$ cat src/rtl/mem_pkg.sv
// Shared types for the memory access controller: size codes, FSM states,
// and the alignment check.
package mem_pkg;

    localparam logic [1:0] SZ_BYTE  = 2'b00;
    localparam logic [1:0] SZ_HALF  = 2'b01;
    localparam logic [1:0] SZ_WORD  = 2'b10;
    localparam logic [1:0] SZ_DWORD = 2'b11;

    typedef enum logic [2:0] {
        ST_IDLE,
        ST_SETUP,
        ST_ACCESS,
        ST_RELEASE,
        ST_FINISH
    } state_t;

    function automatic logic misaligned(input logic [1:0] sz,
                                        input logic [2:0] a);
        logic bad;
        bad = 1'b0;
        unique case (sz)
            SZ_BYTE:  bad = 1'b0;
            SZ_HALF:  bad = a[0];
            SZ_WORD:  bad = |a[1:0];
            SZ_DWORD: bad = |a[2:0];
            default:  bad = 1'b0;
        endcase
        return bad;
    endfunction

endpackage

$ cat src/rtl/mem_access_ctrl_mfc_sync.sv
// Multi-flop synchronizer bringing the RAM's asynchronous MFC into clk.
// Chain is cleared by the synchronous active-low reset.
module mfc_sync #(
    parameter int STAGES = 2
) (
    input  logic clk,
    input  logic reset_n,
    input  logic mfc,
    output logic mfc_s
);

    logic [STAGES-1:0] chain;

    always_ff @(posedge clk) begin
        if (!reset_n) chain <= '0;
        else          chain <= {chain[STAGES-2:0], mfc};
    end

    assign mfc_s = chain[STAGES-1];

endmodule

$ cat src/rtl/mem_access_ctrl.sv
// CPU-to-RAM bus master: single-cycle request to Enable/MFC four-phase handshake.
// Optional MFC watchdog enabled by defining MEM_TIMEOUT_EN.
module mem_access_ctrl
    import mem_pkg::*;
#(
    parameter int ADDR_W         = 8,
    parameter int SYNC_STAGES    = 2,
    parameter int TIMEOUT_CYCLES = 64
) (
    input  logic              clk,
    input  logic              reset_n,
    input  logic              req,
    input  logic              we,
    input  logic [ADDR_W-1:0] addr,
    input  logic [1:0]        size,
    input  logic [63:0]       wdata,
    output logic [63:0]       rdata,
    output logic              busy,
    output logic              done,
    output logic              err,
    output logic              mem_enable,
    output logic              mem_rw,
    output logic [ADDR_W-1:0] mem_addr,
    output logic [1:0]        mem_size,
    output logic [31:0]       mem_din,
    input  logic [31:0]       mem_dout,
    input  logic              mfc
);

    state_t            state;
    state_t            nstate;
    logic              we_q;
    logic [ADDR_W-1:0] addr_q;
    logic [1:0]        size_q;
    logic [63:0]       wdata_q;
    logic              hi_done;
    logic              err_q;
    logic              mfc_s;
    logic              is_dw;
    logic              tmo;
    logic [31:0]       rd_mask;

    mfc_sync #(
        .STAGES (SYNC_STAGES)
    ) u_sync (
        .clk     (clk),
        .reset_n (reset_n),
        .mfc     (mfc),
        .mfc_s   (mfc_s)
    );

    assign is_dw = (size_q == SZ_DWORD);

`ifdef MEM_TIMEOUT_EN
    localparam int CW = $clog2(TIMEOUT_CYCLES + 1);

    logic [CW-1:0] tcnt;

    // Restart the watchdog on every state change so each MFC edge gets a full budget
    always_ff @(posedge clk) begin
        if (!reset_n)
            tcnt <= '0;
        else if (nstate != state)
            tcnt <= '0;
        else if (state == ST_ACCESS || state == ST_RELEASE)
            tcnt <= tcnt + CW'(1);
    end

    assign tmo = (tcnt == CW'(TIMEOUT_CYCLES - 1)) &&
                 ((state == ST_ACCESS && !mfc_s) ||
                  (state == ST_RELEASE && mfc_s));
`else
    logic unused_tmo;
    assign unused_tmo = ^TIMEOUT_CYCLES;
    assign tmo = 1'b0;
`endif

    always_comb begin
        rd_mask = '0;
        unique case (size_q)
            SZ_BYTE: rd_mask = {24'b0, mem_dout[7:0]};
            SZ_HALF: rd_mask = {16'b0, mem_dout[15:0]};
            default: rd_mask = mem_dout;
        endcase
    end

    always_ff @(posedge clk) begin
        if (!reset_n) state <= ST_IDLE;
        else          state <= nstate;
    end

    always_comb begin
        nstate = state;
        unique case (state)
            ST_IDLE: begin
                if (req)
                    nstate = misaligned(size, addr[2:0]) ? ST_FINISH : ST_SETUP;
            end
            ST_SETUP:
                nstate = ST_ACCESS;
            ST_ACCESS: begin
                if (mfc_s)    nstate = ST_RELEASE;
                else if (tmo) nstate = ST_FINISH;
            end
            ST_RELEASE: begin
                if (!mfc_s)
                    nstate = (is_dw && !hi_done) ? ST_SETUP : ST_FINISH;
                else if (tmo)
                    nstate = ST_FINISH;
            end
            ST_FINISH:
                nstate = ST_IDLE;
            default:
                nstate = ST_IDLE;
        endcase
    end

    always_ff @(posedge clk) begin
        if (!reset_n) begin
            we_q    <= 1'b0;
            addr_q  <= '0;
            size_q  <= '0;
            wdata_q <= '0;
            hi_done <= 1'b0;
            err_q   <= 1'b0;
            rdata   <= '0;
        end else begin
            if (state == ST_IDLE && req) begin
                we_q    <= we;
                addr_q  <= addr;
                size_q  <= size;
                wdata_q <= wdata;
                hi_done <= 1'b0;
                err_q   <= misaligned(size, addr[2:0]);
            end
            if (state == ST_ACCESS && mfc_s && !we_q) begin
                if (is_dw && !hi_done) rdata[63:32] <= mem_dout;
                else if (is_dw)        rdata[31:0]  <= mem_dout;
                else                   rdata        <= {32'b0, rd_mask};
            end
            if (state == ST_RELEASE && !mfc_s && is_dw && !hi_done) begin
                addr_q  <= addr_q + ADDR_W'(4);
                hi_done <= 1'b1;
            end
            if (tmo)
                err_q <= 1'b1;
        end
    end

    always_comb begin
        busy       = 1'b0;
        done       = 1'b0;
        err        = 1'b0;
        mem_enable = 1'b0;
        mem_rw     = 1'b0;
        mem_addr   = '0;
        mem_size   = '0;
        mem_din    = '0;
        unique case (state)
            ST_SETUP, ST_ACCESS, ST_RELEASE: begin
                busy       = 1'b1;
                mem_enable = (state == ST_ACCESS);
                mem_rw     = ~we_q;
                mem_addr   = addr_q;
                mem_size   = is_dw ? SZ_WORD : size_q;
                mem_din    = (is_dw && !hi_done) ? wdata_q[63:32]
                                                 : wdata_q[31:0];
            end
            ST_FINISH: begin
                done = 1'b1;
                err  = err_q;
            end
            default: ;
        endcase
    end

endmodule

$ cat config.mk
export PLATFORM = ihp-sg13g2
export DESIGN_NAME = mem_access_ctrl
export DESIGN_NICKNAME = d
export VERILOG_FILES = /design/src/rtl/mem_pkg.sv /design/src/rtl/mem_access_ctrl_mfc_sync.sv /design/src/rtl/mem_access_ctrl.sv
export SDC_FILE = /design/constraint.sdc
export NUM_CORES = 1
export LEC_CHECK = 0
export BUFFER_PORTS_ARGS = -buffer_cell sg13g2_buf_2
export CAP_MARGIN = 0
export CORE_ASPECT_RATIO = 1.25
export CORE_MARGIN = 20
export CORE_UTILIZATION = 57
export DETAILED_ROUTE_END_ITERATION = 10
export PLACE_DENSITY = 0.85
export SYNTH_ARGS = -nofsm -noshare
export SYNTH_HDL_FRONTEND = slang
export SYNTH_SLANG_ARGS = --single-unit
$ cat constraint.sdc
create_clock -name clk -period 2.34 [get_ports clk]
set_input_delay 0.702 -clock clk [delete_from_list [all_inputs] [get_ports clk]]
set_output_delay 0.702 -clock clk [all_outputs]
set_load 0.1 [all_outputs]
$ cat ihp-sg13g2_excerpts/config.mk
# Excerpt of ihp-sg13g2/config.mk
# A value set with ?= is a default, which the design's own settings replace.
export DONT_USE_CELLS += \
sg13g2_lgcp_1 \
sg13g2_sighold \
sg13g2_slgcp_1 \
sg13g2_dfrbp_2
export IO_PLACER_V ?= Metal2
export IO_PLACER_H ?= Metal3
export MIN_ROUTING_LAYER    ?= Metal2
export MAX_ROUTING_LAYER    ?= Metal5
$ cat ihp-sg13g2_excerpts/tech.lef
# Excerpt of ihp-sg13g2/lef/sg13g2_tech.lef
LAYER Metal2
  TYPE ROUTING ;
  DIRECTION VERTICAL ;
  PITCH 0.48 ;
  WIDTH 0.20 ;
END Metal2
LAYER Metal3
  TYPE ROUTING ;
  DIRECTION HORIZONTAL ;
  PITCH 0.42 ;
  WIDTH 0.20 ;
END Metal3
LAYER Metal4
  TYPE ROUTING ;
  DIRECTION VERTICAL ;
  PITCH 0.48 ;
  WIDTH 0.20 ;
END Metal4
LAYER Metal5
  TYPE ROUTING ;
  DIRECTION HORIZONTAL ;
  PITCH 0.42 ;
  WIDTH 0.20 ;
END Metal5
# Excerpt of ihp-sg13g2/lef/sg13g2_stdcell.lef
SITE CoreSite
  CLASS CORE ;
  SIZE 0.48 BY 3.78 ;
END CoreSite
$ cat ihp-sg13g2_excerpts/setRC.tcl
# Excerpt of ihp-sg13g2/setRC.tcl
# Resistance in kohm and capacitance in pF, per um of wire. Final timing uses extracted values instead.
set_layer_rc -layer Metal2 -resistance 2.53519E-03 -capacitance 1.69121E-04
set_layer_rc -layer Metal3 -resistance 1.54329E-03 -capacitance 1.82832E-04
set_layer_rc -layer Metal4 -resistance 6.31424E-04 -capacitance 1.66454E-04
set_layer_rc -layer Metal5 -resistance 6.84051E-04 -capacitance 8.57431E-05
set_wire_rc -signal -resistance 2.07259E-03 -capacitance 1.73072E-04
set_wire_rc -clock -resistance 2.48603E-03 -capacitance 1.44812E-04
$ cat ihp-sg13g2_excerpts/cells.lib
/* An excerpt, not the whole library; the values are those that the flow read. Cells: for some kinds
   of gate, the type with the most total area after synthesis of the first run. Some cells of the
   worst setup path after layout of the first run are included. Some of that path's arcs have their
   delay table, with only the index points near the path's slews and loads. Everything else is left
   out. */
/* ihp-sg13g2/lib/sg13g2_stdcell_typ_1p20V_25C.lib */
library (sg13g2_stdcell_typ_1p20V_25C) {
  delay_model : table_lookup;
  capacitive_load_unit (1,pf);
  leakage_power_unit : "1pW";
  time_unit : "1ns";
  voltage_unit : "1V";
  nom_temperature : 25;
  nom_voltage : 1.2;
  operating_conditions (sg13g2_stdcell_typ_1p20V_25C) {
    process : 1;
    temperature : 25;
    voltage : 1.2;
  }
  lu_table_template (TIMING_DELAY_7x7ds1) {
    variable_1 : input_net_transition;
    variable_2 : total_output_net_capacitance;
  }
  cell (sg13g2_a21oi_1) {
    area : 9.072;
    cell_leakage_power : 114.477;
    pin (Y) {
      direction : "output";
      function : "!((A1*A2)+B1)";
      timing () {
        related_pin : "A1";
        timing_sense : negative_unate;
        timing_type : combinational;
        cell_rise (TIMING_DELAY_7x7ds1) {
          index_1 ("0.0186, 0.0966");
          index_2 ("0.001, 0.0234, 0.039");
          values ( \
            "0.0469102, 0.178703, 0.268736", \
            "0.0726478, 0.211162, 0.301619" \
          );
        }
      }
    }
    pin (A1) {
      direction : "input";
      capacitance : 0.00301392;
      rise_capacitance : 0.00298592;
      fall_capacitance : 0.00304192;
    }
    pin (A2) {
      direction : "input";
      capacitance : 0.00304949;
      rise_capacitance : 0.00309582;
      fall_capacitance : 0.00300316;
    }
    pin (B1) {
      direction : "input";
      capacitance : 0.00287829;
      rise_capacitance : 0.0029488;
      fall_capacitance : 0.00280779;
    }
  }
  cell (sg13g2_buf_1) {
    area : 7.2576;
    cell_leakage_power : 110.317;
    pin (X) {
      direction : "output";
      function : "A";
    }
    pin (A) {
      direction : "input";
      capacitance : 0.00226339;
      rise_capacitance : 0.00229273;
      fall_capacitance : 0.00223405;
    }
  }
  cell (sg13g2_buf_16) {
    area : 45.36;
    pin (X) {
      direction : "output";
      function : "A";
      timing () {
        related_pin : "A";
        timing_sense : positive_unate;
        timing_type : combinational;
        cell_rise (TIMING_DELAY_7x7ds1) {
          index_1 ("0.174, 0.3294");
          index_2 ("0.001, 0.3744");
          values ( \
            "0.118026, 0.195208", \
            "0.153532, 0.234971" \
          );
        }
      }
    }
    pin (A) {
      direction : "input";
      capacitance : 0.0170499;
      rise_capacitance : 0.0173358;
      fall_capacitance : 0.016764;
    }
  }
  cell (sg13g2_buf_2) {
    area : 9.072;
    pin (X) {
      direction : "output";
      function : "A";
      timing () {
        related_pin : "A";
        timing_sense : positive_unate;
        timing_type : combinational;
        cell_rise (TIMING_DELAY_7x7ds1) {
          index_1 ("0.0186, 0.0966");
          index_2 ("0.001, 0.0468, 0.078");
          values ( \
            "0.0560683, 0.126202, 0.169967", \
            "0.0935084, 0.164723, 0.20844" \
          );
        }
      }
    }
    pin (A) {
      direction : "input";
      capacitance : 0.00261926;
      rise_capacitance : 0.002663;
      fall_capacitance : 0.00257552;
    }
  }
  cell (sg13g2_dfrbpq_1) {
    area : 48.9888;
    cell_leakage_power : 510.516;
    pin (Q) {
      direction : "output";
      function : "IQ";
      timing () {
        related_pin : "CLK";
        timing_sense : non_unate;
        timing_type : rising_edge;
        cell_rise (TIMING_DELAY_7x7ds1) {
          index_1 ("0.0186, 0.0966");
          index_2 ("0.0234, 0.039");
          values ( \
            "0.221556, 0.264872", \
            "0.259702, 0.303134" \
          );
        }
      }
    }
    pin (CLK) {
      direction : "input";
      capacitance : 0.00276968;
      rise_capacitance : 0.00296935;
      fall_capacitance : 0.00253673;
    }
    pin (D) {
      direction : "input";
      capacitance : 0.00141962;
      rise_capacitance : 0.00140953;
      fall_capacitance : 0.00142972;
    }
    pin (RESET_B) {
      direction : "input";
      capacitance : 0.00508666;
      rise_capacitance : 0.00509659;
      fall_capacitance : 0.00507838;
    }
    ff (IQ,IQN) {
      clear : "RESET_B'";
      clocked_on : "CLK";
      next_state : "D";
    }
  }
  cell (sg13g2_inv_1) {
    area : 5.4432;
    pin (Y) {
      direction : "output";
      function : "!(A)";
      timing () {
        related_pin : "A";
        timing_sense : negative_unate;
        timing_type : combinational;
        cell_fall (TIMING_DELAY_7x7ds1) {
          index_1 ("0.0966, 0.174, 0.3294");
          index_2 ("0.001, 0.0234");
          values ( \
            "0.0396842, 0.11785", \
            "0.0504068, 0.151895", \
            "0.0639681, 0.20284" \
          );
        }
      }
    }
    pin (A) {
      direction : "input";
      capacitance : 0.00286745;
      rise_capacitance : 0.0029192;
      fall_capacitance : 0.00281571;
    }
  }
  cell (sg13g2_nand2_1) {
    area : 7.2576;
    cell_leakage_power : 81.2456;
    pin (Y) {
      direction : "output";
      function : "!(A*B)";
      timing () {
        related_pin : "B";
        timing_sense : negative_unate;
        timing_type : combinational;
        cell_fall (TIMING_DELAY_7x7ds1) {
          index_1 ("0.0966, 0.174, 0.3294");
          index_2 ("0.001, 0.0234, 0.039");
          values ( \
            "0.0596944, 0.16506, 0.229528", \
            "0.0739712, 0.196359, 0.264002", \
            "0.0923331, 0.247586, 0.323694" \
          );
        }
      }
    }
    pin (A) {
      direction : "input";
      capacitance : 0.00288593;
      rise_capacitance : 0.00292764;
      fall_capacitance : 0.00284422;
    }
    pin (B) {
      direction : "input";
      capacitance : 0.00297812;
      rise_capacitance : 0.00309603;
      fall_capacitance : 0.0028602;
    }
  }
  cell (sg13g2_nor3_2) {
    area : 16.3296;
    pin (Y) {
      direction : "output";
      function : "!(A+B+C)";
      timing () {
        related_pin : "C";
        timing_sense : negative_unate;
        timing_type : combinational;
        cell_rise (TIMING_DELAY_7x7ds1) {
          index_1 ("0.0186, 0.0966, 0.174");
          index_2 ("0.001, 0.0468");
          values ( \
            "0.0462979, 0.253526", \
            "0.0695274, 0.282839", \
            "0.0837911, 0.313448" \
          );
        }
      }
    }
    pin (A) {
      direction : "input";
      capacitance : 0.00575969;
      rise_capacitance : 0.00569391;
      fall_capacitance : 0.00582547;
    }
    pin (B) {
      direction : "input";
      capacitance : 0.0057518;
      rise_capacitance : 0.00575015;
      fall_capacitance : 0.00575344;
    }
    pin (C) {
      direction : "input";
      capacitance : 0.00557185;
      rise_capacitance : 0.00574315;
      fall_capacitance : 0.00540054;
    }
  }
}
The excerpt's cells in the synthesized netlist of the first run
{ "synth_cell_usage": {"columns": ["lib_cell", "count", "area_um2"], "rows": [
  ["dfrbpq_1", 146, 7152.4],
  ["nand2_1", 247, 1792.6],
  ["a21oi_1", 141, 1279.2],
  ["buf_1", 46, 333.8],
  ["buf_2", 15, 136.1],
  ["inv_1", 9, 49.0],
  ["nor3_2", 1, 16.3],
  ["types not in the excerpt (20)", 164, 1598.9],
  ["all cells", 769, 12358.3]
]} }

Cell delays on the worst setup path of the routed design of the first run
With extracted wires. A load is pins plus wire; the timer also models wire resistance, so a delay can differ from the table's value at that load.
{ "layout_path_start": {"kind": "register to output", "launch_clk_at_ns": 0.3658} }
{ "layout_path_arcs": {"columns": ["lib_cell", "arc", "edge_in_out", "input_wire_delay_ns", "input_slew_ns", "fanout", "load_cap_pF", "cell_delay_ns", "t_out_ns"], "rows": [
  ["dfrbpq_1", "CLK to Q", "rise to rise", 0.0000, 0.0257, 7, 0.0263, 0.2330, 0.5988],
  ["inv_1", "A to Y", "rise to fall", 0.0003, 0.1126, 3, 0.0133, 0.0873, 0.6863],
  ["nor3_2", "C to Y", "fall to rise", 0.0001, 0.0649, 3, 0.0159, 0.1284, 0.8148],
  ["buf_1", "A to X", "rise to rise", 0.0003, 0.1341, 3, 0.0165, 0.1390, 0.9541],
  ["buf_2", "A to X", "rise to rise", 0.0001, 0.0766, 8, 0.0458, 0.1520, 1.1062],
  ["nand2_1", "B to Y", "rise to fall", 0.0020, 0.1026, 1, 0.0077, 0.0928, 1.2010],
  ["a21oi_1", "A1 to Y", "fall to rise", 0.0001, 0.0617, 1, 0.0200, 0.1761, 1.3772],
  ["buf_16", "A to X", "rise to rise", 0.0003, 0.1900, 1, 0.1066, 0.1428, 1.5203]
]} }
{ "layout_path_end": {"arrival_ns": 1.5222, "required_time_ns": 1.6380, "slack_ns": 0.1158} }

==> flow_summary.ini, run 1 <==
[cells_and_area]
regArea_mm2 = 0.00715
fin_nets = 1327
multiInputGateArea_mm2 = 0.00464
drive_above_1_share_pct = 23.9
syn2layout_area_growth_pct = 44.3
antenna-diode-count = 0
n_fill_cell = 746

[die]
ioPinCount = 222
dieArea_mm2 = 0.0351
num_rows = 42
initial_core_util_pct = 59.2
core_mm2 = 0.0209
die_h_um = 205
die_w_um = 172
n_tap_cell = 0

[global_route]
antenna_found_initial = 0
overflow = 0
grt_pass1_vias = 6723
grt_usage_pct = 12.3
grt_max_degree = 17
grt_pass1_wl_um = 48100

[critical_path]
endpoint_kind = output pin
cp-startpoint = size_q[1]$_SDFFE_PN0P_
cp.arrival_ps = 1520
r2r_start = size_q[1]$_SDFFE_PN0P_
cpPeakStageDelay_ps = 230
r2r_cells = 8
crit_required_ps = 1640
r2r_setup_slack_ps = 550
path_cells = inv_1 -> nor3_2 -> buf_1 -> buf_2 -> nand2_1 -> a21oi_1 -> buf_16
critical-path-slowest-cell = dfrbpq_1
critPathKind = reg2out
crit_path_max_fanout = 8
r2r_end = rdata[61]$_SDFFE_PN0P_
startpoint_type = flip-flop

[yosys]
netlist_top_cells_count = nand2_1 (247), dfrbpq_1 (146), a21oi_1 (141), buf_1 (46), nor2_1 (44)
ys_warn_count = 1
synth_area_mm2 = 0.0124
syn_inst = 769
ys_top_cells_by_area = dfrbpq_1 (58%), nand2_1 (15%), a21oi_1 (10%)
synthFlopType = dfrbpq_1
synth_top_area_cell = dfrbpq_1
synth.ff_latch_count = 146
yosysUniqueCellTypes = 27
avgSynthCellArea_um2 = 16.1
synth_top_area_share_pct = 57.9
synth-seq-area-share_pct = 57.9
yosysMostFrequentCell = nand2_1

[route]
vias = 6813
firstDrtPassIters = 5
drc = 0
dr.max_layer_used = Metal4
wl_metal2_um = 17300
ant_nets = 0
routedWlPerCell_um = 26.4
drt_iter0_drc = 455
dr_wl_metal3_um = 13200
wl_metal4_um = 1820
wirelength_um = 32400
via_per_inst = 5.55

[sta]
slew_viol_final = 0
timing.final.hold_violations = 0
holdWs_ps = 265
setup_violations = 0
finalCritPeriodShare_pct = 95.1
fmax_ghz = 0.450
worst_pin_slew_ps = 561
rsz0062_at_grt = false
fin_setup_tns_ps = 0
period_minus_slack_ps = 2220
fin_worst_skew_ps = 8.87
slew-limit-headroom_pct = 77.6
drv_fanout = 1

[power]
power_mw = 6.98
peakVddDrop_mv = 7.77
switching_power_mw = 1.26
power.internal_mw = 5.72
p_per_area_mw_per_mm2 = 391
seqPwrFrac_pct = 50.9
leakage_nw = 340
p_comb_share_pct = 7.2
switching_share_pct = 18.0
clockPowerShare_pct = 42.0

[clock_tree]
cts_tree = done
holdBufCountCts = 0
ctsLongestPathBuffers = 3
cts_root_buffer = buf_8
path_clk_slew_ps = 30
htreeDepth = 5
cts_num_sinks = 146
cts_buffers = 49
clk_latency_ps = 370

[worst_hold_path]
hold_path_depth = 1
min_from = u_sync.chain[0]$_SDFF_PN0_
hold_end = u_sync.chain[1]$_SDFF_PN0_
hp-class = reg2reg

[place]
gp_congestion = 0.572
dp_hpwl_um = 24300
io_buffers = 221

[outcome]
violations = fanout limit
outcome = finished, violations left

[job]
maxCapViolCount = 0
-- registers in the layout (all words and copies together) (netlist names) --
register and count:
addr_q 8, wdata_q 64, err_q 1, we_q 1, u_sync.chain 2, rdata 64
hi_done 1, size_q 2, state 3
-- kinds of logic (layout without fill, tap and decap cells) --
logic type,count (synthesis),after routing,synth area share (%)
buffers and inverters,74,388,4.89
flip-flops,146,146,57.9
XOR/XNOR,1,1,0.117
AND/OR/NAND/NOR,357,357,22.3
other,1,146,0.0587
multiplexers,3,3,0.440
AO/OA/AOI/OAI,187,187,14.3
-- layout by cell type (no fill, tap or decap), drive strengths merged, types with 3 or more instances in the layout --
| master | synthesis | final |
|---|---|---|
| nor3 | 6 | 6 |
| nor2 | 44 | 44 |
| nand4 | 3 | 3 |
| mux2 | 3 | 3 |
| a21oi | 141 | 141 |
| inv | 9 | 23 |
| a22oi | 36 | 36 |
| nand3 | 26 | 26 |
| and2 | 13 | 13 |
| dfrbpq | 146 | 146 |
| buf | 65 | 365 |
| nand3b | 3 | 3 |
| nand2b | 5 | 5 |
| or2 | 5 | 5 |
| nand2 | 247 | 247 |
| o21ai | 8 | 8 |
| tiehi | 1 | 146 |
-- how the worst max path moves through the flow --
| stage | to | slack (ps) | cells after the start |
|---|---|---|---|
| after CTS | mem_din[5] | 7 | 6 |
| final | mem_din[8] | 120 | 7 |
| after global placement | rdata[56]$_SDFFE_PN0P_ | 380 | 7 |
| after global routing | mem_din[10] | 2 | 6 |
| after floorplan | mem_size[0] | 80 | 6 |
| after detailed placement | rdata[59]$_SDFFE_PN0P_ | 310 | 7 |
-- metal layers --
layer / vias to the layer above / global-route usage, %
Metal3: 270 / 17.6
Metal5: - / 0
Metal4: 0 / 0.229
Metal2: 3093 / 32.8
Metal1: 3450 / -
-- power by group through the flow --
stage / sequential (mW) / clock [mW] / combinational, mW
global placement: 3.57 / 0 / 0.461
detailed placement: 3.57 / 0 / 0.468
floorplan: 3.56 / 0 / 0.287
global route: 3.55 / 3.06 / 0.541
finish: 3.55 / 2.93 / 0.499
CTS: 3.55 / 2.94 / 0.483
-- stage by stage --
step | setup WS, ps | std cells | utilization [%] | area (um2)
floorplan | 82.4 | 914 | - | 13400
global placement | 376 | 1158 | 77.2 | 16100
detailed placement | 308 | 1158 | 77.2 | 16100
CTS | 7.48 | 1227 | 85.0 | 17800
global route | 1.61 | 1228 | 85.4 | 17800
finish | 116 | 1228 | 85.4 | 17800
-- worst max-delay path: cells and delay by family, from the launching register on --
kind	cells	cell delay (ps)
buffers and inverters	4	520
AO/OA/AOI/OAI	1	180
AND/OR/NAND/NOR	2	220
flip-flops	1	230
-- what timing repair did --
item,4_1_cts,5_1_grt
gates resized for setup,3,15
setup endpoints to repair,17,32
pin swaps,1,1
endpoints found under the hold margin,0,0
setup buffers,6,1
-- cell type report --
class	instances	area share, %
sequential	146	40.1
multi-input combinational	548	26.0
timing repair buffer	316	18.8
clock buffer	49	8.43
tie	146	5.94
clock inverter	14	0.427
inverter	9	0.275
No activity file was read; power rests on OpenSTA's default activity.
==> run 2: changes to the inputs <==
BUFFER_PORTS_ARGS = unset   (was -buffer_cell sg13g2_buf_2)
CORE_UTILIZATION = 58   (was 57)
DONT_BUFFER_PORTS = 1   (was unset)
PLACE_DENSITY = 0.74   (was 0.85)
==> run 2 against run 1 <==
  * The flow still finishes with violations (fanout limit)
  * Fmax is 0.45% lower
  * Final cell count is 14% lower
  * Total power is 1.3% lower
  * Clock skew is 0.92 ps lower
  * Non-clock buffer count is 176 lower
  * Cell area is 11% lower
  * Clock power hardly changed
  * Sequential share of layout area is 4.9 points higher
  * Flip-flop and latch count stayed put
  * Critical endpoint is now mem_din[11]
  * Largest cell class unchanged
==> flow_summary.ini, run 2 (synthesized netlist as in run 1, its figures left out) <==
[global_route]
grt_pass1_vias = 6022
antenna_found_initial = 0
grt_max_degree = 17
overflow = 0
grt_pass1_wl_um = 44400
grt_usage_pct = 11.4

[clock_tree]
cts_tree = done
clk_latency_ps = 360
cts_buffers = 49
path_clk_slew_ps = 20
cts_num_sinks = 146
htreeDepth = 5
holdBufCountCts = 0
cts_root_buffer = buf_8
ctsLongestPathBuffers = 3

[route]
wl_metal4_um = 1300
ant_nets = 0
wirelength_um = 29700
vias = 6087
routedWlPerCell_um = 28.3
wl_metal2_um = 15700
drc = 0
dr_wl_metal3_um = 12700
firstDrtPassIters = 4
drt_iter0_drc = 332
via_per_inst = 5.79

[cells_and_area]
finalNonFillerCells = 1052
syn2layout_area_growth_pct = 28.6
antenna-diode-count = 0
layout_commonest_cell = nand2_1
drive_above_1_share_pct = 10.5
final_cell_mix = nand2_1 (247), dfrbpq_1 (146), tiehi (146)
n_fill_cell = 904
top_regs = rdata: 64 flops, wdata_q: 64 flops, addr_q: 8 flops
fin_nets = 1151

[die]
core_mm2 = 0.0207
ioPinCount = 222
n_tap_cell = 0
die_w_um = 171
die_h_um = 203
dieArea_mm2 = 0.0347
num_rows = 42
initial_core_util_pct = 59.8

[critical_path]
startpoint_type = flip-flop
crit_path_max_fanout = 8
cp.arrival_ps = 1530
crit_required_ps = 1640
r2r_cells = 7
critPathKind = reg2out
endpoint_kind = output pin

[sta]
drv_fanout = 1
worst_pin_slew_ps = 507
fmax_ghz = 0.448
timing.final.hold_violations = 0
finalCritPeriodShare_pct = 95.5
fin_worst_skew_ps = 7.96
slew_viol_final = 0
setup_violations = 0
period_minus_slack_ps = 2230
fin_setup_tns_ps = 0
slew-limit-headroom_pct = 79.8

[power]
peakVddDrop_mv = 11.8
leakage_nw = 398
p_per_area_mw_per_mm2 = 433

[place]
gp_congestion = 0.589
io_buffers = 0
dpl.cell_count = 985
dp_hpwl_um = 23600

[worst_hold_path]
hold_path_depth = 1
hp-class = reg2reg

[outcome]
violations = fanout limit
outcome = finished, violations left

[job]
maxCapViolCount = 0
==> run 2: cell types whose count changed in the layout (fill, tap and decap cells not counted) <==
cell     change
a21oi_2      -7
buf_2      -181
buf_16      -16
a21oi_1      +7
buf_8       +18
buf_4        +3
==> run 2: path summary, 6_finish.rpt <==
check	start	endpoint	slack, ps
worst max-delay path	size_q[1]$_SDFFE_PN0P_	mem_din[11]	110
worst min-delay path	u_sync.chain[0]$_SDFF_PN0_	u_sync.chain[1]$_SDFF_PN0_	270
worst max register to register	size_q[1]$_SDFFE_PN0P_	rdata[52]$_SDFFE_PN0P_	570
worst min register to register	u_sync.chain[0]$_SDFF_PN0_	u_sync.chain[1]$_SDFF_PN0_	270
==> run 2: worst max-delay path: stages, from the launching register on <==
cell and delay, ps:
dfrbpq_1 250, inv_1 100, nor3_2 160, buf_2 170, buf_2 150, nand2_1 80, a21oi_1 120, buf_8 150
==> run 2: report_power, final <==
| part | switching, mW | internal, mW | total, mW |
|---|---|---|---|
| sequential | 0.0441 | 3.51 | 3.55 |
| clock | 0.886 | 2.04 | 2.93 |
| combinational | 0.291 | 0.113 | 0.404 |
| total | 1.22 | 5.66 | 6.88 |
==> run 2: through the flow <==
stage	instance area (um2)	setup WS [ps]	hold slack, ps	power (mW)	utilization (%)
floorplan	13400	82.4	249	3.85	-
finish	15900	106	267	6.88	77.0
global route	15900	-9.16	280	7.06	77.0
global placement	14200	388	254	3.95	69.0
CTS	15900	30.5	267	6.89	76.8
detailed placement	14200	318	260	3.97	69.0
==> run 2: final cells by class <==
| cell class | instances | area, um2 | share of cell area (%) |
|---|---|---|---|
| inverter | 9 | 49.0 | 0.308 |
| tie | 146 | 1060 | 6.66 |
| timing repair buffer | 140 | 1460 | 9.15 |
| sequential | 146 | 7150 | 45.0 |
| clock inverter | 14 | 76.2 | 0.479 |
| clock buffer | 49 | 1500 | 9.46 |
| multi-input combinational | 548 | 4600 | 29.0 |
==> run 2: repair_timing <==
item                                    in CTS  in global routing
setup buffers                                2                  2
endpoints found under the setup margin      13                 24
pin swaps                                    0                  1
resized for setup                            5                  5
==> run 2: per-layer routing <==
layer	part of all wire (%)	GRT usage, %
Metal3	43	17.0
Metal4	4.4	0.608
Metal5	0	0
Metal2	53	29.2
